This run uses the ASAP7 PDK with modified .lib files. The gates' delay, capacitance and power values were changed, so the results differ from those of the original ASAP7. The other PDK files (.lef, .gds, wire RC) are unchanged.

### config.mk
export PLATFORM = asap7
export DESIGN_NAME = motoro3_hall_decoder
export DESIGN_NICKNAME = d
export VERILOG_FILES = /design/src/rtl/motoro3_hall_decoder.sv
export SDC_FILE = /design/constraint.sdc
export NUM_CORES = 1
export LEC_CHECK = 0
export BUFFER_PORTS_ARGS = -buffer_cell BUFx2_ASAP7_75t_R
export CELL_PAD_IN_SITES_DETAIL_PLACEMENT = 1
export CELL_PAD_IN_SITES_GLOBAL_PLACEMENT = 1
export CORE_ASPECT_RATIO = 0.5
export CORE_MARGIN = 1
export CORE_UTILIZATION = 53
export CORNER = TC
export DETAILED_ROUTE_END_ITERATION = 12
export GPL_TIMING_DRIVEN = 0
export PLACE_DENSITY = 0.95
export SETUP_SLACK_MARGIN = 5.0
export SLEW_MARGIN = 10
export SYNTH_ARGS = -nofsm -noshare
export SYNTH_HDL_FRONTEND = slang
export SYNTH_SLANG_ARGS = --single-unit
export TC_NLDM_LIB_FILES = /design/modified/asap7sc7p5t_AO_RVT_TT_nldm_211120.lib /design/modified/asap7sc7p5t_INVBUF_RVT_TT_nldm_220122.lib /design/modified/asap7sc7p5t_OA_RVT_TT_nldm_211120.lib /design/modified/asap7sc7p5t_SIMPLE_RVT_TT_nldm_211120.lib /design/modified/asap7sc7p5t_SEQ_RVT_TT_nldm_220123.lib
### constraint.sdc
# times in ps, capacitances in fF
create_clock -name clk -period 1565 [get_ports clk]
set_clock_uncertainty 20 [all_clocks]
set_input_delay 78.25 -clock clk [delete_from_list [all_inputs] [get_ports clk]]
set_output_delay 78.25 -clock clk [all_outputs]
set_load 0.5 [all_outputs]
### src/rtl/motoro3_hall_decoder.sv
`timescale 1ns/1ps
// ---------------------------------------------------------------------------
// motoro3_hall_decoder
//
// Receive side of the three-phase commutation path. The three Hall sensor
// levels are synchronised, debounced and decoded into the commutation step
// number 1..6. Rotation direction, the step period, a signed revolution count
// and error/stall status are derived from accepted step changes. All state
// updates happen on the falling edge of clk.
//
// Parameters
//   FILT_LEN     identical synchronised samples needed to accept a code
//   STALL_LIMIT  step-period count at which the rotor is declared stalled
//
// Ports
//   clk          10 MHz system clock (falling-edge active)
//   nRst         asynchronous active-low reset
//   hallA/B/C    asynchronous Hall sensor levels
//   cntClr       synchronous clear of roundCNT
//   step         decoded step, 0 = invalid/unknown, 1..6 = rotor sector
//   dir          1 = forward (ascending steps), 0 = reverse
//   edgePulse    one-cycle strobe on each accepted valid step change
//   stepPeriod   clk cycles between the last two edgePulses
//   periodValid  stepPeriod comes from two adjacent-step edges
//   roundCNT     signed revolution count, two's-complement wrap
//   hallErr      one-cycle pulse when an illegal code is accepted
//   skipErr      one-cycle pulse when a non-adjacent step change is accepted
//   stall        no accepted edge within STALL_LIMIT cycles
// ---------------------------------------------------------------------------
module motoro3_hall_decoder #(
  parameter int unsigned FILT_LEN    = 8,
  parameter logic [24:0] STALL_LIMIT = 25'd1_666_667
) (
  input  logic        clk,
  input  logic        nRst,
  input  logic        hallA,
  input  logic        hallB,
  input  logic        hallC,
  input  logic        cntClr,
  output logic [3:0]  step,
  output logic        dir,
  output logic        edgePulse,
  output logic [24:0] stepPeriod,
  output logic        periodValid,
  output logic [31:0] roundCNT,
  output logic        hallErr,
  output logic        skipErr,
  output logic        stall
);

  localparam logic [7:0] FILT_MAX = 8'(FILT_LEN - 1);

  logic [2:0]  sync1_q, sync2_q, cand_q, acc_q;
  logic [7:0]  filtCnt_q, filtCnt_d;
  logic        accept;
  logic [3:0]  newStep, stepNext, stepPrev;

  logic [3:0]  step_q, step_d;
  logic        dir_q, dir_d;
  logic        edgePulse_q, edgePulse_d;
  logic [24:0] stepPeriod_q, stepPeriod_d;
  logic        periodValid_q, periodValid_d;
  logic [31:0] roundCNT_q, roundCNT_d;
  logic        hallErr_q, hallErr_d;
  logic        skipErr_q, skipErr_d;
  logic        stall_q, stall_d;
  logic [24:0] periodCnt_q, periodCnt_d;
  logic        roundInc, roundDec;

  function automatic logic [3:0] decode(input logic [2:0] code);
    case (code)
      3'b100:  decode = 4'd1;
      3'b110:  decode = 4'd2;
      3'b010:  decode = 4'd3;
      3'b011:  decode = 4'd4;
      3'b001:  decode = 4'd5;
      3'b101:  decode = 4'd6;
      default: decode = 4'd0;
    endcase
  endfunction

  // Two-flop synchroniser, candidate register and debounce counter. The
  // accepted code only moves once the candidate has been stable long enough.
  always_ff @(negedge clk or negedge nRst) begin
    if (!nRst) begin
      sync1_q   <= 3'b000;
      sync2_q   <= 3'b000;
      cand_q    <= 3'b000;
      acc_q     <= 3'b000;
      filtCnt_q <= 8'd0;
    end else begin
      sync1_q   <= {hallA, hallB, hallC};
      sync2_q   <= sync1_q;
      cand_q    <= sync2_q;
      filtCnt_q <= filtCnt_d;
      if (accept) acc_q <= cand_q;
    end
  end

  // Debounce counter restarts whenever the synchronised code disagrees with
  // the candidate and saturates once the candidate is considered stable.
  always_comb begin
    filtCnt_d = filtCnt_q;
    if (sync2_q != cand_q)
      filtCnt_d = 8'd0;
    else if (filtCnt_q != FILT_MAX)
      filtCnt_d = filtCnt_q + 8'd1;
  end

  // The step outputs update in the same cycle the accepted code loads, so
  // the decision is taken from the candidate rather than the accepted copy.
  assign accept   = (filtCnt_q == FILT_MAX) && (cand_q != acc_q);
  assign newStep  = decode(cand_q);
  assign stepNext = (step_q == 4'd6) ? 4'd1 : step_q + 4'd1;
  assign stepPrev = (step_q == 4'd1) ? 4'd6 : step_q - 4'd1;

  // Step tracking, period measurement, stall detection and revolution count.
  // An accepted change takes priority over the stall detect in the same cycle.
  // A skipped step still strobes edgePulse because it restarts the period
  // measurement; it just cannot produce a valid period.
  always_comb begin
    step_d        = step_q;
    dir_d         = dir_q;
    edgePulse_d   = 1'b0;
    hallErr_d     = 1'b0;
    skipErr_d     = 1'b0;
    stepPeriod_d  = stepPeriod_q;
    periodValid_d = periodValid_q;
    stall_d       = stall_q;
    roundInc      = 1'b0;
    roundDec      = 1'b0;
    periodCnt_d   = periodCnt_q;
    if (step_q != 4'd0 && periodCnt_q != STALL_LIMIT)
      periodCnt_d = periodCnt_q + 25'd1;

    if (accept) begin
      if (newStep == 4'd0) begin
        hallErr_d     = 1'b1;
        step_d        = 4'd0;
        periodValid_d = 1'b0;
      end else if (step_q == 4'd0) begin
        step_d      = newStep;
        edgePulse_d = 1'b1;
        periodCnt_d = 25'd1;
        stall_d     = 1'b0;
      end else if (newStep == stepNext || newStep == stepPrev) begin
        dir_d         = (newStep == stepNext);
        step_d        = newStep;
        edgePulse_d   = 1'b1;
        stepPeriod_d  = periodCnt_q;
        periodValid_d = 1'b1;
        periodCnt_d   = 25'd1;
        roundInc      = (newStep == stepNext) && (step_q == 4'd6);
        roundDec      = (newStep == stepPrev) && (step_q == 4'd1);
      end else begin
        skipErr_d     = 1'b1;
        step_d        = newStep;
        edgePulse_d   = 1'b1;
        periodValid_d = 1'b0;
        periodCnt_d   = 25'd1;
      end
    end else if (step_q != 4'd0 && periodCnt_q == STALL_LIMIT) begin
      stall_d       = 1'b1;
      step_d        = 4'd0;
      periodValid_d = 1'b0;
    end

    roundCNT_d = roundCNT_q;
    if (cntClr)
      roundCNT_d = 32'd0;
    else if (roundInc)
      roundCNT_d = roundCNT_q + 32'd1;
    else if (roundDec)
      roundCNT_d = roundCNT_q - 32'd1;
  end

  // Output and measurement registers.
  always_ff @(negedge clk or negedge nRst) begin
    if (!nRst) begin
      step_q        <= 4'd0;
      dir_q         <= 1'b1;
      edgePulse_q   <= 1'b0;
      stepPeriod_q  <= 25'd0;
      periodValid_q <= 1'b0;
      roundCNT_q    <= 32'd0;
      hallErr_q     <= 1'b0;
      skipErr_q     <= 1'b0;
      stall_q       <= 1'b0;
      periodCnt_q   <= 25'd0;
    end else begin
      step_q        <= step_d;
      dir_q         <= dir_d;
      edgePulse_q   <= edgePulse_d;
      stepPeriod_q  <= stepPeriod_d;
      periodValid_q <= periodValid_d;
      roundCNT_q    <= roundCNT_d;
      hallErr_q     <= hallErr_d;
      skipErr_q     <= skipErr_d;
      stall_q       <= stall_d;
      periodCnt_q   <= periodCnt_d;
    end
  end

  assign step        = step_q;
  assign dir         = dir_q;
  assign edgePulse   = edgePulse_q;
  assign stepPeriod  = stepPeriod_q;
  assign periodValid = periodValid_q;
  assign roundCNT    = roundCNT_q;
  assign hallErr     = hallErr_q;
  assign skipErr     = skipErr_q;
  assign stall       = stall_q;

endmodule

### asap7_excerpts/config.mk
# From asap7/config.mk (excerpt)
# A value set with ?= is a default, which the design's own settings replace.
export DONT_USE_CELLS          = *x1p*_ASAP7* *xp*_ASAP7*
export DONT_USE_CELLS          += SDF* ICG*
export PLACE_DENSITY ?= 0.60
export MIN_ROUTING_LAYER       ?= M2
export MIN_CLK_ROUTING_LAYER   ?= M4
export MAX_ROUTING_LAYER       ?= M7
### asap7_excerpts/tech.lef
# From asap7/lef/asap7_tech_1x_201209.lef (excerpt)
LAYER M2
  TYPE ROUTING ;
  DIRECTION HORIZONTAL ;
  WIDTH 0.018 ;
  PITCH 0.045 0.036 ;
END M2
LAYER M3
  TYPE ROUTING ;
  DIRECTION VERTICAL ;
  PITCH 0.036 ;
  WIDTH 0.018 ;
END M3
LAYER M4
  TYPE ROUTING ;
  DIRECTION HORIZONTAL ;
  PITCH 0.048 ;
  WIDTH 0.024 ;
END M4
LAYER M5
  TYPE ROUTING ;
  DIRECTION VERTICAL ;
  PITCH 0.048 ;
  WIDTH 0.024 ;
END M5
LAYER M6
  TYPE ROUTING ;
  DIRECTION HORIZONTAL ;
  PITCH 0.064 ;
  WIDTH 0.032 ;
END M6
LAYER M7
  TYPE ROUTING ;
  DIRECTION VERTICAL ;
  PITCH 0.064 ;
  WIDTH 0.032 ;
  TYPE ROUTING ;
  DIRECTION VERTICAL ;
END M7
# From asap7/lef/asap7sc7p5t_28_R_1x_220121a.lef (excerpt)
SITE asap7sc7p5t
  CLASS CORE ;
  SIZE 0.054 BY 0.270 ;
END asap7sc7p5t
### asap7_excerpts/setRC.tcl
# From asap7/setRC.tcl (excerpt)
# Resistance in kohm and capacitance in fF, per um of wire. Final timing uses extracted values instead.
set_layer_rc -layer M2 -resistance 4.62311E-02 -capacitance 1.84542E-01
set_layer_rc -layer M3 -resistance 3.63251E-02 -capacitance 1.53955E-01
set_layer_rc -layer M4 -resistance 2.03083E-02 -capacitance 1.89434E-01
set_layer_rc -layer M5 -resistance 1.93005E-02 -capacitance 1.71593E-01
set_layer_rc -layer M6 -resistance 1.18619E-02 -capacitance 1.76146E-01
set_layer_rc -layer M7 -resistance 1.25311E-02 -capacitance 1.47030E-01
set_wire_rc -signal -resistance 3.23151E-02 -capacitance 1.73323E-01
set_wire_rc -clock -resistance 5.13971E-02 -capacitance 1.44549E-01
### asap7_excerpts/modified/cells.lib
/* modified .lib: these are not the original PDK's values */
/* An excerpt, not the whole library; the values are the modified ones that the flow read. Cells:
   for some kinds of gate, the type with the most total area after synthesis of the first run. The
   tables are samples, cut to their first index points. All files have the units and conditions of
   the first. Other cells, attributes and tables are omitted. */
/* /design/modified/asap7sc7p5t_AO_RVT_TT_nldm_211120.lib (modified) */
library (asap7sc7p5t_AO_RVT_TT_nldm_211120) {
  delay_model : table_lookup;
  capacitive_load_unit (1,ff);
  leakage_power_unit : "1pW";
  time_unit : "1ps";
  voltage_unit : "1V";
  nom_voltage : 0.7;
  lu_table_template (delay_template_7x7_x1) {
    variable_1 : input_net_transition;
    variable_2 : total_output_net_capacitance;
  }
  cell (AO21x1_ASAP7_75t_R) {
    area : 0.08748;
    leakage_power () {
      value : 171.08;
    }
    pin (Y) {
      direction : output;
      function : "(A1 * A2) + (B)";
      timing () {
        related_pin : "A1";
        timing_sense : positive_unate;
        timing_type : combinational;
        cell_rise (delay_template_7x7_x1) {
          index_1 ("5, 10");
          index_2 ("0.72, 1.44, 2.88");
          values ( \
            "12.4531, 14.8973, 19.3387", \
            "13.2806, 15.7236, 20.1609" \
          );
        }
      }
    }
    pin (A1) {
      direction : input;
      capacitance : 0.622748;
    }
    pin (A2) {
      direction : input;
      capacitance : 0.638422;
    }
    pin (B) {
      direction : input;
      capacitance : 0.639225;
    }
  }
}
/* /design/modified/asap7sc7p5t_INVBUF_RVT_TT_nldm_220122.lib (modified) */
library (asap7sc7p5t_INVBUF_RVT_TT_nldm_211120) {
  lu_table_template (delay_template_7x7_x1) {
    variable_1 : input_net_transition;
    variable_2 : total_output_net_capacitance;
  }
  cell (BUFx2_ASAP7_75t_R) {
    area : 0.0729;
    leakage_power () {
      value : 184.175;
    }
    pin (Y) {
      direction : output;
      function : "A";
      timing () {
        related_pin : "A";
        timing_sense : positive_unate;
        timing_type : combinational;
        cell_rise (delay_template_7x7_x1) {
          index_1 ("5, 10");
          index_2 ("1.44, 2.88, 5.76");
          values ( \
            "17.8247, 21.3145, 27.6032", \
            "19.6957, 23.1122, 29.5161" \
          );
        }
      }
    }
    pin (A) {
      direction : input;
      capacitance : 0.598392;
    }
  }
  cell (INVx1_ASAP7_75t_R) {
    area : 0.04374;
    leakage_power () {
      value : 62.9253;
    }
    pin (Y) {
      direction : output;
      function : "!A";
      timing () {
        related_pin : "A";
        timing_sense : negative_unate;
        timing_type : combinational;
        cell_rise (delay_template_7x7_x1) {
          index_1 ("5, 10");
          index_2 ("0.72, 1.44, 2.88");
          values ( \
            "8.56487, 12.2032, 19.3136", \
            "10.7872, 14.4037, 21.468" \
          );
        }
      }
    }
    pin (A) {
      direction : input;
      capacitance : 0.8617;
    }
  }
}
/* /design/modified/asap7sc7p5t_OA_RVT_TT_nldm_211120.lib (modified) */
library (asap7sc7p5t_OA_RVT_TT_nldm_211120) {
  lu_table_template (delay_template_7x7_x1) {
    variable_1 : input_net_transition;
    variable_2 : total_output_net_capacitance;
  }
  power_lut_template (power_template_7x7_x1) {
    variable_1 : input_transition_time;
    variable_2 : total_output_net_capacitance;
  }
  cell (OA21x2_ASAP7_75t_R) {
    area : 0.10206;
    leakage_power () {
      value : 245.394;
    }
    pin (Y) {
      direction : output;
      function : "(A1 * B) + (A2 * B)";
      timing () {
        related_pin : "A1";
        timing_sense : positive_unate;
        timing_type : combinational;
        cell_rise (delay_template_7x7_x1) {
          index_1 ("5, 10");
          index_2 ("1.44, 2.88, 5.76");
          values ( \
            "15.3555, 18.0403, 22.7002", \
            "16.4627, 19.1456, 23.7998" \
          );
        }
      }
      internal_power () {
        related_pin : "B";
        when : "(!A1 * A2)";
        rise_power (power_template_7x7_x1) {
          index_1 ("5, 10");
          index_2 ("1.44, 2.88, 5.76");
          values ( \
            "0.164767, 0.172729, 0.180807", \
            "0.161254, 0.168976, 0.177261" \
          );
        }
      }
    }
    pin (A1) {
      direction : input;
      capacitance : 0.676714;
    }
    pin (A2) {
      direction : input;
      capacitance : 0.713567;
    }
    pin (B) {
      direction : input;
      capacitance : 0.698638;
    }
  }
}
/* /design/modified/asap7sc7p5t_SIMPLE_RVT_TT_nldm_211120.lib (modified) */
library (asap7sc7p5t_SIMPLE_RVT_TT_nldm_211120) {
  lu_table_template (delay_template_7x7_x1) {
    variable_1 : input_net_transition;
    variable_2 : total_output_net_capacitance;
  }
  power_lut_template (power_template_7x7_x1) {
    variable_1 : input_transition_time;
    variable_2 : total_output_net_capacitance;
  }
  cell (AND2x2_ASAP7_75t_R) {
    area : 0.08748;
    leakage_power () {
      value : 196.22;
    }
    pin (Y) {
      direction : output;
      function : "(A * B)";
      timing () {
        related_pin : "A";
        timing_sense : positive_unate;
        timing_type : combinational;
        cell_rise (delay_template_7x7_x1) {
          index_1 ("5, 10");
          index_2 ("1.44, 2.88");
          values ( \
            "21.3875, 25.3314", \
            "22.7207, 26.6527" \
          );
        }
      }
    }
    pin (A) {
      direction : input;
      capacitance : 0.686323;
    }
    pin (B) {
      direction : input;
      capacitance : 0.747377;
    }
  }
  cell (FAx1_ASAP7_75t_R) {
    area : 0.20412;
    leakage_power () {
      value : 322.527;
    }
    pin (CON) {
      direction : output;
      function : "(!A * !B) + (!A * !CI) + (!B * !CI)";
      timing () {
        related_pin : "A";
        timing_sense : negative_unate;
        timing_type : combinational;
        cell_rise (delay_template_7x7_x1) {
          index_1 ("5, 10");
          index_2 ("0.72, 1.44");
          values ( \
            "16.7092, 21.6108", \
            "18.101, 23.0494" \
          );
        }
      }
    }
    pin (SN) {
      direction : output;
      function : "(A * B * !CI) + (A * !B * CI) + (!A * B * CI) + (!A * !B * !CI)";
    }
    pin (A) {
      direction : input;
      capacitance : 2.11927;
    }
    pin (B) {
      direction : input;
      capacitance : 2.31618;
    }
    pin (CI) {
      direction : input;
      capacitance : 1.73357;
    }
  }
  cell (NAND2x1_ASAP7_75t_R) {
    area : 0.08748;
    leakage_power () {
      value : 69.339;
    }
    pin (Y) {
      direction : output;
      function : "(!A) + (!B)";
      timing () {
        related_pin : "A";
        timing_sense : negative_unate;
        timing_type : combinational;
        cell_rise (delay_template_7x7_x1) {
          index_1 ("5, 10");
          index_2 ("0.72, 1.44");
          values ( \
            "8.71676, 11.2067", \
            "10.1577, 12.7294" \
          );
        }
      }
      internal_power () {
        related_pin : "B";
        rise_power (power_template_7x7_x1) {
          index_1 ("5, 10");
          index_2 ("0.72, 1.44");
          values ( \
            "0.224918, 0.233865", \
            "0.21607, 0.22308" \
          );
        }
      }
    }
    pin (A) {
      direction : input;
      capacitance : 1.22783;
    }
    pin (B) {
      direction : input;
      capacitance : 1.22801;
    }
  }
  cell (NOR2x1_ASAP7_75t_R) {
    area : 0.08748;
    leakage_power () {
      value : 94.3722;
    }
    pin (Y) {
      direction : output;
      function : "(!A * !B)";
      timing () {
        related_pin : "A";
        timing_sense : negative_unate;
        timing_type : combinational;
        cell_rise (delay_template_7x7_x1) {
          index_1 ("5, 10");
          index_2 ("0.72, 1.44, 2.88");
          values ( \
            "9.78094, 12.7377, 18.5626", \
            "11.3655, 14.3456, 20.2008" \
          );
        }
      }
    }
    pin (A) {
      direction : input;
      capacitance : 1.11151;
    }
    pin (B) {
      direction : input;
      capacitance : 1.12907;
    }
  }
  cell (OR3x1_ASAP7_75t_R) {
    area : 0.08748;
    leakage_power () {
      value : 100.762;
    }
    pin (Y) {
      direction : output;
      function : "(A) + (B) + (C)";
      timing () {
        related_pin : "A";
        timing_sense : positive_unate;
        timing_type : combinational;
        cell_rise (delay_template_7x7_x1) {
          index_1 ("5, 10, 20");
          index_2 ("0.72, 1.44");
          values ( \
            "15.1674, 18.6561", \
            "17.0777, 20.5598", \
            "20.3552, 23.8457" \
          );
        }
      }
    }
    pin (A) {
      direction : input;
      capacitance : 0.768962;
    }
    pin (B) {
      direction : input;
      capacitance : 0.718981;
    }
    pin (C) {
      direction : input;
      capacitance : 0.719352;
    }
  }
  cell (TIEHIx1_ASAP7_75t_R) {
    area : 0.04374;
    leakage_power () {
      value : 0.806686;
    }
    pin (H) {
      direction : output;
      function : "1";
    }
  }
  cell (XNOR2x2_ASAP7_75t_R) {
    area : 0.16038;
    leakage_power () {
      value : 309.863;
    }
    pin (Y) {
      direction : output;
      function : "(A * B) + (!A * !B)";
      timing () {
        related_pin : "A";
        timing_sense : positive_unate;
        timing_type : combinational;
        when : "B";
        cell_rise (delay_template_7x7_x1) {
          index_1 ("5, 10");
          index_2 ("1.44, 2.88, 5.76");
          values ( \
            "22.5675, 26.3761, 32.9167", \
            "23.7574, 27.5655, 34.1074" \
          );
        }
      }
    }
    pin (A) {
      direction : input;
      capacitance : 1.4298;
    }
    pin (B) {
      direction : input;
      capacitance : 1.38231;
    }
  }
}
/* /design/modified/asap7sc7p5t_SEQ_RVT_TT_nldm_220123.lib (modified) */
library (asap7sc7p5t_SEQ_RVT_TT_nldm_220123) {
  lu_table_template (delay_template_7x7) {
    variable_1 : input_net_transition;
    variable_2 : total_output_net_capacitance;
  }
  power_lut_template (passive_power_template_7x1) {
    variable_1 : input_transition_time;
  }
  cell (DFFASRHQNx1_ASAP7_75t_R) {
    area : 0.37908;
    leakage_power () {
      value : 314.525;
    }
    pin (QN) {
      direction : output;
      function : "IQN";
      timing () {
        related_pin : "CLK";
        timing_sense : non_unate;
        timing_type : rising_edge;
        cell_rise (delay_template_7x7) {
          index_1 ("5, 10");
          index_2 ("0.72, 1.44, 2.88");
          values ( \
            "36.4131, 40.0955, 46.1511", \
            "37.6376, 41.3189, 47.3786" \
          );
        }
      }
    }
    pin (CLK) {
      direction : input;
      capacitance : 0.694349;
      internal_power () {
        when : "(!D * !RESETN * !SETN * !QN)";
        rise_power (passive_power_template_7x1) {
          index_1 ("5, 10, 20");
          values ( \
            "0.269684, 0.266749, 0.26182" \
          );
        }
      }
    }
    pin (D) {
      direction : input;
      capacitance : 0.842519;
    }
    pin (RESETN) {
      direction : input;
      capacitance : 1.10968;
    }
    pin (SETN) {
      direction : input;
      capacitance : 1.61918;
    }
    ff (IQN,IQNN) {
      clear : "!SETN";
      clocked_on : "CLK";
      next_state : "!D";
      preset : "!RESETN";
    }
  }
}
Results with the modified .lib:
Word-level counts from Yosys, hierarchy flattened
Index checks and enable logic that the tools add are counted.
{"block": "classes", "addsub": 6, "n_eq_ne": 19, "muxes": 39, "bitwise_logic": 2, "n_reduce_logical": 15}
{"op": "2-to-1 mux 32 bit", "n": 3}
{"op": "2-to-1 mux 25 bit", "n": 3}
{"op": "adder 32 x 1 -> 32 bit, second input constant", "n": 1}
{"op": "subtractor 32 x 1 -> 32 bit, second input constant", "n": 1}
{"op": "adder 25 x 1 -> 25 bit, second input constant", "n": 1}
{"op": "equality test 25 x 21 -> 1 bit, second input constant", "n": 1}
{"op": "2-to-1 mux 1 bit", "n": 25}
{"op": "inequality test 25 x 21 -> 1 bit, second input constant", "n": 1}
{"op": "2-to-1 mux 4 bit", "n": 5}
{"op": "case mux 3 bit (6 select lines)", "n": 1}
{"op": "2-to-1 mux 8 bit", "n": 2}
{"op": "equality test 3 bit, second input constant", "n": 3}
{"op": "adder 8 x 1 -> 8 bit, second input constant", "n": 1}
{"op": "equality test 4 bit", "n": 2}
{"op": "equality test 8 x 3 -> 1 bit, second input constant", "n": 1}
{"op": "logical NOT 4 bit", "n": 2}
{"op": "inequality test 8 x 3 -> 1 bit, second input constant", "n": 1}
{"op": "equality test 3 x 2 -> 1 bit, second input constant", "n": 2}
{"op": "inequality test 3 bit", "n": 2}
{"op": "logical AND 1 bit", "n": 5}
{"op": "adder 4 x 1 -> 4 bit, second input constant", "n": 1}
{"op": "equality test 4 x 1 -> 1 bit, second input constant", "n": 1}
{"op": "equality test 4 x 3 -> 1 bit, second input constant", "n": 1}
{"op": "AND reduction 4 bit", "n": 1}
{"op": "other kinds (12)", "n": 14}
{"block": "totals", "register_bits": 112, "in_bits": 6, "out_inout_bits": 67, "word_cells": 96}

Depth between registers and ports, before layout
Gate-level depths: netlist of the first run.
{"block": "logic_depth", "word_depth": 11, "ltp_mapped": 19, "ltp_nobuf": 15}

Use of the excerpt's cells after synthesis of the first run
{"cell_type": "DFFASRHQNx1", "n": 111, "area_um2": 42.078}
{"cell_type": "NAND2x1", "n": 66, "area_um2": 5.774}
{"cell_type": "OA21x2", "n": 48, "area_um2": 4.899}
{"cell_type": "BUFx2", "n": 61, "area_um2": 4.447}
{"cell_type": "OR3x1", "n": 49, "area_um2": 4.287}
{"cell_type": "INVx1", "n": 97, "area_um2": 4.243}
{"cell_type": "AO21x1", "n": 47, "area_um2": 4.112}
{"cell_type": "AND2x2", "n": 46, "area_um2": 4.024}
{"cell_type": "XNOR2x2", "n": 20, "area_um2": 3.208}
{"cell_type": "NOR2x1", "n": 21, "area_um2": 1.837}
{"cell_type": "FAx1", "n": 1, "area_um2": 0.204}
{"cell_type": "TIEHIx1", "n": 1, "area_um2": 0.044}
{"cell_type": "types not in the excerpt (37)", "n": 314, "area_um2": 37.587}
{"cell_type": "total", "n": 882, "area_um2": 116.742}

Results with the modified .lib:
==> results of run 1 <==
## metrics by stage
step / std cells / cell area, um^2
after floorplan: 992 / 122
after detailed placement: 1140 / 130
final: 1266 / 137
after global routing: 1266 / 137
after CTS: 1266 / 137
after global placement: 1138 / 129
## cell type report
type                       instances  share of cell area
tap                               76              0.0162
multi-input combinational        596               0.471
inverter                         102              0.0335
sequential                       111               0.307
timing repair buffer              72              0.0440
clock buffer                       9             0.00671
clock inverter                   118              0.0460
tie                              112              0.0358
buffer                            70              0.0401
## cell families after synthesis
logic type               synth area share
other                            0.000749
adder cells (fa/ha/maj)           0.00175
flip-flops                          0.360
AND/OR/NAND/NOR                     0.292
AO/OA/AOI/OAI                       0.209
XOR/XNOR                           0.0497
buffers and inverters              0.0868
## worst paths after layout
check | end | cells after the start
worst min-delay path | sync2_q[1] | 1
min in group asynchronous | stepPeriod[6] | 1
worst min register to register | sync2_q[1] | 1
max in group asynchronous | dir | 2
worst max-delay path | roundCNT[2] | 3
worst max register to register | roundCNT[16] | 18
## cells in the mapped netlist (2+ instances only)
library cell,number
XNOR2x2,20
AO31x2,3
AOI21x1,11
OR2x2,18
OAI22x1,6
AND5x1,14
OR3x1,49
BUFx2,61
XOR2x2,14
BUFx3,4
AO221x1,3
OR5x1,22
NOR2x1,21
AND4x1,33
OAI21x1,22
INVx2,4
AO21x1,47
INVx1,97
AOI211x1,4
AO22x1,9
AO211x2,2
XOR2x1,2
OA211x2,22
AND3x1,40
NAND3x1,2
OR4x1,26
NAND2x1,66
DFFASRHQNx1,111
OA22x2,5
NOR3x1,10
AO32x1,12
AND2x2,46
OA31x2,9
OA21x2,48
NAND2x2,2
BUFx6f,4
## registers in the layout, summed over array words and instances, names as in the netlist
register and cells:
acc_q 3, periodValid 1, sync1_q 3, sync2_q 3, skipErr 1, edgePulse 1, stall 1, periodCnt_q 25
hallErr 1, cand_q 3, dir 1, stepPeriod 25, roundCNT 32, filtCnt_q 8, step 3
## routing by layer
layer	track usage	vias up
M7	0	-
M6	0	0
M5	0.0374	0
M4	0.0593	180
M3	0.324	968
M2	0.306	5635
M1	-	3600
## where the power goes
group	total (mW)	internal (mW)	switching [mW]
clock	0.113	0.0328	0.0803
sequential	0.0733	0.0658	0.00751
combinational	0.235	0.100	0.135
total	0.422	0.199	0.223
## placed cells by master (no fill, tap or decap), types with 4 or more instances in the layout
cell and count:
TIEHIx1 111, BUFx6f 4, AOI21x1 11, OA22x2 5
BUFx3 4, AND2x2 46, OR4x1 26, AO21x1 47
OA211x2 22, OA31x2 9, INVx2 4, OA21x2 48
OR3x1 49, OAI21x1 22, AND3x1 40, AOI211x1 4
OR2x2 18, OR5x1 22, OAI22x1 6, AO32x1 12
NOR2x1 21, INVx4 4, NOR3x1 10, INVx1 208
BUFx4 9, NAND2x1 66, AND4x1 33, DFFASRHQNx1 111
XOR2x2 14, BUFx2 130, XNOR2x2 20, AO22x1 9
AND5x1 14
==> flow_summary_export.csv, run 1 <==
group,metric,value,unit
place,pre_cts_ws,429,ps
clocking,cts_setup_buffers,0,
synth,ys_seq_elements,111,
synth,synth_seq_area_share,0.360,
detailed_routing,wire_per_inst,2.77,um
clocking,clockBufferDepth,2,
timing,rsz0062_at_grt,"no",
synth,synthArstFlopShare,1.00,
synth,syn_area_per_cell,0.132,um^2
detailed_routing,wirelength_m2,1130,um
cells_and_area,regArea,42.1,um^2
run,cap_violations,0,
synth,synth.area.top_cells,"DFFASRHQNx1 (36%), NAND2x1 (4.9%), OA21x2 (4.2%)",
floorplan,design.core.area,215,um^2
floorplan,row_count,38,
floorplan,die-area,287,um^2
power,p_leak,133,nW
setup_path,slowest_stage,"DFFASRHQNx1",
setup_path,worst_path_most_repeated_cell,"BUFx2",
detailed_routing,wl_m4,481,um
setup_path,arrival,1066,ps
synth,yosys_warnings,1,
clocking,clock_sinks,111,
cells_and_area,multi_input_area,64.4,um^2
setup_path,path_max_fanout,10,
detailed_routing,dr.max_layer_used,"M5",
clocking,clockRootBuffer,"BUFx4",
global_routing,grt_remaining_overflow,0,
worst_hold_path,hp-class,"flop to flop",
setup_path,regToRegStartpoint,"step[0]",
detailed_routing,drt_iter0_drc,279,
setup_path,end_kind,"primary output",
setup_path,crit_chain,"BUFx2 -> INVx1 -> BUFx2",
timing,setup_violations,0,
floorplan,start_util,0.543,
timing,worst_hold_slack,14.9,ps
clocking,numCtsBuffers,9,
setup_path,crit_family,"buffers and inverters",
place,dp_hpwl,2250,um
cells_and_area,fillCellCount,1718,
global_routing,grt_usage,0.149,
detailed_routing,vias,10400,
timing,worst_slew_pin_slew,119,ps
timing,setup_ws,401,ps
cells_and_area,antenna_cells,0,
setup_path,crit_type,"flop to primary output",
place,routabilityCongestion,0.603,
cells_and_area,final_core_util,0.637,
clocking,h-tree-depth,3,
floorplan,fp.dieW,23.0,um
synth,syn-cell-area,117,um^2
setup_path,start_kind,"flop",
detailed_routing,wl_m3,1790,um
detailed_routing,dr.pass1.iters,4,
timing,hold_viol_final,0,
detailed_routing,remaining_drc_errors,0,
clocking,cts.clk_slew.worst_paths,25,ps
cells_and_area,synthToLayoutAreaGrowth,17.3,%
worst_hold_path,worstHoldStart,"sync1_q[1]",
synth,synth_top_cell_by_area,"DFFASRHQNx1",
run_status,outcome,"finished, final reports clean",
floorplan,io_pins,73,
global_routing,grt_pass1_wl,5340,um
synth,synth_flop_cell,"DFFASRHQNx1",
power,power,0.422,mW
timing,slew_headroom,0.630,
timing,maxSlewViolCount,0,
clocking,insertion_delay,117,ps
setup_path,setup.worst_path.start,"roundCNT[2]",
power,ir_worst_vdd,1.27,mV
timing,tns,0,ps
clocking,cts_tree,"done",
cells_and_area,nNetsFinal,1192,
synth,synthDistinctLibCells,49,
floorplan,fp.dieH,12.5,um
setup_path,critPathBufInv,3,
detailed_routing,vias_per_cell,8.20,
global_routing,grt_start_max_net_pins,42,
detailed_routing,ant_nets,0,
clocking,cts_resized,0,
setup_path,max_stage_delay,63,ps
cells_and_area,layout-drive-gt1-share,0.300,
global_routing,grt_pass1_vias,10100,
synth,synth_top_area_share,0.360,
detailed_routing,wirelength,3500,um
synth,synth_cells,882,
clocking,ctsHoldBuffers,0,
setup_path,critPathRequiredTime,1467,ps
power,power.density,3080,nW/um^2
place,io_buffers,70,
setup_path,r2r_slack,782,ps
(Power assumes the default switching activity.)
==> run 2: changes to the inputs <==
- CORE_UTILIZATION: 53 -> 44
- PLACE_DENSITY: 0.95 -> 0.89
- clock period: 1565 -> 1033 ps (I/O delays scaled with it)
Results with the modified .lib:
==> flow_summary_export.csv, run 2 (synthesis results as in run 1) <==
group,metric,value,unit
timing,tns,0,ps
timing,setup_violations,0,
global_routing,grt_remaining_overflow,0,
setup_path,path_max_fanout,10,
detailed_routing,dr.max_layer_used,"M5",
timing,slew_headroom,0.627,
global_routing,grt_pass1_wl,4850,um
cells_and_area,largest_register_ffs,32,
global_routing,grt_pass1_vias,9724,
clocking,cts.clk_slew.worst_paths,18,ps
floorplan,io_pins,73,
global_routing,grt_start_max_net_pins,43,
detailed_routing,wl_m4,343,um
cells_and_area,layout-drive-gt1-share,0.300,
detailed_routing,remaining_drc_errors,0,
floorplan,start_util,0.448,
timing,maxSlewViolCount,0,
timing,hold_viol_final,0,
clocking,clockBufferDepth,2,
clocking,clock_sinks,111,
run,cap_violations,0,
detailed_routing,wl_m3,1600,um
cells_and_area,synthToLayoutAreaGrowth,18.4,%
cells_and_area,fillCellCount,1909,
detailed_routing,wirelength_m2,1070,um
cells_and_area,final_common_cell,"INVx1",
clocking,ctsHoldBuffers,0,
detailed_routing,wire_per_inst,2.46,um
place,io_buffers,70,
worst_hold_path,hp-class,"flop to flop",
detailed_routing,dr.pass1.iters,4,
power,power.density,4760,nW/um^2
clocking,cts_resized,0,
timing,worst_slew_pin_slew,119,ps
place,dp_hpwl,2210,um
floorplan,die-area,338,um^2
setup_path,slowest_stage,"DFFASRHQNx1",
setup_path,critPathRequiredTime,961,ps
setup_path,arrival,777,ps
global_routing,grt_usage,0.113,
setup_path,critPathBufInv,3,
timing,rsz0062_at_grt,"no",
cells_and_area,final_core_util,0.530,
detailed_routing,vias,9988,
worst_hold_path,min_delay_path_depth,1,
setup_path,worst_path_most_repeated_cell,"BUFx2",
place,dp_cells,1148,
clocking,cts_setup_buffers,0,
setup_path,crit_chain,"BUFx2 -> INVx1 -> BUFx2",
detailed_routing,drt_iter0_drc,220,
cells_and_area,antenna_cells,0,
floorplan,fp.dieW,25.0,um
setup_path,crit_family,"buffers and inverters",
clocking,clockRootBuffer,"BUFx8",
setup_path,start_kind,"flop",
setup_path,reg2reg_depth,19,
run_status,outcome,"finished, final reports clean",
setup_path,crit_type,"flop to primary output",
clocking,cts_tree,"done",
floorplan,fp.dieH,13.5,um
detailed_routing,vias_per_cell,7.84,
floorplan,design.core.area,261,um^2
setup_path,max_stage_delay,61,ps
setup_path,end_kind,"primary output",
floorplan,row_count,42,
cells_and_area,nNetsFinal,1192,
setup_path,path_depth,3,
cells_and_area,final_cell_mix,"INVx1 (208), BUFx2 (130), DFFASRHQNx1 (111), TIEHIx1 (111), NAND2x1 (66)",
clocking,insertion_delay,94,ps
power,p_leak,136,nW
power,ir_worst_vdd,1.85,mV
place,routabilityCongestion,0.588,
clocking,h-tree-depth,3,
timing,worst_hold_slack,15.7,ps
detailed_routing,ant_nets,0,
detailed_routing,wirelength,3130,um
cells_and_area,instances_no_fill,1274,
clocking,numCtsBuffers,9,
run 2: cell types whose count changed in the layout (fill, tap and decap cells not counted):
cell / before / now
BUFx16f: 0 / 1
BUFx4: 9 / 0
BUFx8: 0 / 9
CKINVDCx11: 0 / 1
CKINVDCx5p33: 0 / 1
CKINVDCx9p33: 2 / 1
INVx2: 4 / 5
INVx4: 4 / 1
run 2: metrics by stage:
stage / power [mW] / area (um^2) / setup WS [ps]
3_5_place_dp: 0.499 / 130 / 205
2_1_floorplan: 0.447 / 122 / 236
3_3_place_gp: 0.492 / 129 / 52.8
4_1_cts: 0.655 / 138 / 186
5_1_grt: 0.683 / 138 / 175
6_report: 0.658 / 138 / 185
run 2: final timing paths:
path                              from               to  slack [ps]
setup / recovery           roundCNT[2]      roundCNT[2]         185
hold / removal              sync1_q[2]       sync2_q[2]          16
setup reg to reg             cand_q[0]     roundCNT[16]         248
hold reg to reg             sync1_q[2]       sync2_q[2]          16
max in group asynchronous         nRst              dir         402
min in group asynchronous         nRst  periodCnt_q[18]         481
run 2: metal layers:
layer	track usage	vias to the layer above
M1	-	3600
M2	0.233	5494
M3	0.239	735
M4	0.0471	159
M5	0.0339	0
M6	0	0
M7	0	-
run 2: area by class of cell:
cell class | count | area, um^2 | share of cell area
multi-input combinational | 596 | 64.4 | 0.466
buffer | 70 | 5.50 | 0.0398
tap | 84 | 2.45 | 0.0177
inverter | 102 | 4.59 | 0.0332
sequential | 111 | 42.1 | 0.304
tie | 112 | 4.90 | 0.0354
timing repair buffer | 72 | 6.02 | 0.0436
clock inverter | 117 | 6.39 | 0.0462
clock buffer | 10 | 1.90 | 0.0137
run 2: power breakdown:
group	total [mW]	switching, mW	internal [mW]
registers	0.112	0.0114	0.100
logic	0.355	0.203	0.152
clock network	0.192	0.120	0.0718
run 2: worst register-to-register path: cells and delay by family (launching register included):
family          cells  stage delay, ps
buf+inv             6             228
xor+xnor            1              29
fa+ha+maj           1              28
simple gates        9             374
flops               1              45
compound gates      2              43
==> run 3: changes to the inputs <==
- CORE_UTILIZATION: 44 -> 49
- PLACE_DENSITY: 0.89 -> 0.93
- clock period: 1033 -> 800 ps (I/O delays scaled with it)
Results with the modified .lib:
==> flow_summary_export.csv, run 3 (synthesis results as in run 1) <==
group,metric,value,unit
place,routabilityCongestion,0.628,
worst_hold_path,hold_path_end,"sync2_q[2]",
timing,layout_min_cycle_time,772,ps
clocking,clockBufferDepth,2,
setup_path,max_stage_delay,68,ps
setup_path,arrival,1222,ps
detailed_routing,vias,10200,
global_routing,grt_start_max_net_pins,43,
clocking,numCtsBuffers,9,
clocking,clock_sinks,111,
floorplan,design.core.area,235,um^2
global_routing,grt_pass1_vias,9757,
setup_path,critPathRequiredTime,1250,ps
setup_path,crit_chain,"BUFx3 -> OR5x1 -> NAND3x1 -> AND4x2 -> INVx4 -> BUFx2 -> BUFx3 -> FAx1 -> BUFx2 -> OR2x2 -> AND4x1 -> AO31x2 -> AND3x1 -> NOR2x1 -> AND3x1 -> AO21x1 -> XNOR2x2 -> AND2x2",
global_routing,grt_pass1_wl,4940,um
cells_and_area,largest_register_ffs,32,
clocking,cts.clk_slew.worst_paths,21,ps
floorplan,fp.dieW,23.8,um
clocking,cts_resized,0,
detailed_routing,drt_iter0_drc,177,
detailed_routing,dr.pass1.iters,4,
setup_path,regToRegStartpoint,"step[0]",
cells_and_area,instances_no_fill,1270,
setup_path,r2r_slack,28,ps
timing,rsz0062_at_grt,"no",
floorplan,fp.dieH,12.9,um
floorplan,io_pins,73,
timing,period_share,0.964,
setup_path,reg2reg_depth,18,
setup_path,start_kind,"flop",
detailed_routing,remaining_drc_errors,0,
place,dp_cells,1144,
power,power.density,6220,nW/um^2
worst_hold_path,worstHoldStart,"sync1_q[2]",
detailed_routing,vias_per_cell,8.03,
floorplan,die-area,308,um^2
clocking,cts_tree,"done",
cells_and_area,final_common_cell,"INVx1",
power,ir_worst_vdd,3.39,mV
detailed_routing,ant_nets,0,
cells_and_area,antenna_cells,0,
run,cap_violations,0,
clocking,insertion_delay,93,ps
timing,slew_headroom,0.633,
global_routing,grt_usage,0.126,
timing,worst_slew_pin_slew,117,ps
floorplan,row_count,40,
cells_and_area,synthToLayoutAreaGrowth,18.5,%
timing,hold_viol_final,0,
global_routing,grt_remaining_overflow,0,
setup_path,timing.rr.end,"roundCNT[16]",
cells_and_area,layout-drive-gt1-share,0.301,
timing,maxSlewViolCount,0,
clocking,cts_setup_buffers,0,
setup_path,path_max_fanout,10,
cells_and_area,final_cell_mix,"INVx1 (207), BUFx2 (129), DFFASRHQNx1 (111), TIEHIx1 (111), NAND2x1 (66)",
detailed_routing,wirelength,3230,um
timing,setup_violations,0,
timing,fmax,1300,MHz
setup_path,slowest_stage,"AND4x2",
setup_path,end_kind,"flop",
worst_hold_path,hp-class,"flop to flop",
clocking,h-tree-depth,3,
floorplan,start_util,0.497,
worst_hold_path,min_delay_path_depth,1,
clocking,ctsHoldBuffers,0,
clocking,clockRootBuffer,"BUFx8",
power,p_leak,136,nW
run_status,outcome,"finished, final reports clean",
timing,worst_hold_slack,11.5,ps
setup_path,crit_type,"flop to flop",
place,dp_hpwl,2260,um
detailed_routing,wire_per_inst,2.54,um
cells_and_area,nNetsFinal,1192,
place,io_buffers,70,
-- run 3: changes by cell type in the layout (fill, tap and decap cells not counted) --
cell and change:
BUFx2 -1, BUFx3 +1, CKINVDCx11 -1, CKINVDCx5p33 +1, INVx1 -1, INVx13 +1
INVx2 -1, INVx4 +1
-- run 3: metrics by stage --
step	TNS (ps)	power [mW]	setup WS, ps	util	area (um^2)
final	0	0.861	28.4	0.588	138
after global routing	0	0.888	14.3	0.588	138
after CTS	0	0.855	27.6	0.588	138
after detailed placement	0	0.646	38.4	0.553	130
after global placement	-42.3	0.635	-42.3	0.549	129
after floorplan	0	0.577	101	-	122
-- run 3: critical path, delay by kind of cell (launching register included) --
| family | cells | cell delay [ps] |
|---|---|---|
| adder cells (fa/ha/maj) | 1 | 25 |
| flip-flops | 1 | 57 |
| XOR/XNOR | 1 | 30 |
| AO/OA/AOI/OAI | 2 | 44 |
| buffers and inverters | 5 | 207 |
| AND/OR/NAND/NOR | 9 | 359 |
-- run 3: per-layer routing --
metal,GRT usage,share of wire,wire [um]
M2,0.261,0.34,1090
M3,0.266,0.51,1630
M4,0.0498,0.12,381
M5,0.0420,0.039,126
M6,0,0,0
M7,0,0,0
-- run 3: worst max-delay path by stage --
stage	from	depth (start not counted)	end	slack [ps]
2_1_floorplan	cand_q[2]	19	roundCNT[16]	101
3_3_place_gp	nRst	1	dir	-42
3_5_place_dp	cand_q[2]	19	roundCNT[16]	38
4_1_cts	step[0]	18	roundCNT[16]	28
5_1_grt	cand_q[0]	19	roundCNT[16]	14
6_report	step[0]	18	roundCNT[16]	28
-- run 3: final cells by class --
class                   instances  area [um^2]
flip-flops and latches        111         42.1
plain buffers                  70         5.51
clock buffers                  10         1.90
repair buffers                 72         6.02
inverters                     102         4.59
well taps                      80         2.33
fillers                      1764         96.7
clock inverters               117         6.53
multi-input cells             596         64.4
tie cells                     112         4.90
-- run 3: where the power goes --
part / total (mW) / internal (mW) / switching [mW]
sequential: 0.143 / 0.129 / 0.0142
combinational: 0.460 / 0.196 / 0.264
clock: 0.257 / 0.0944 / 0.162
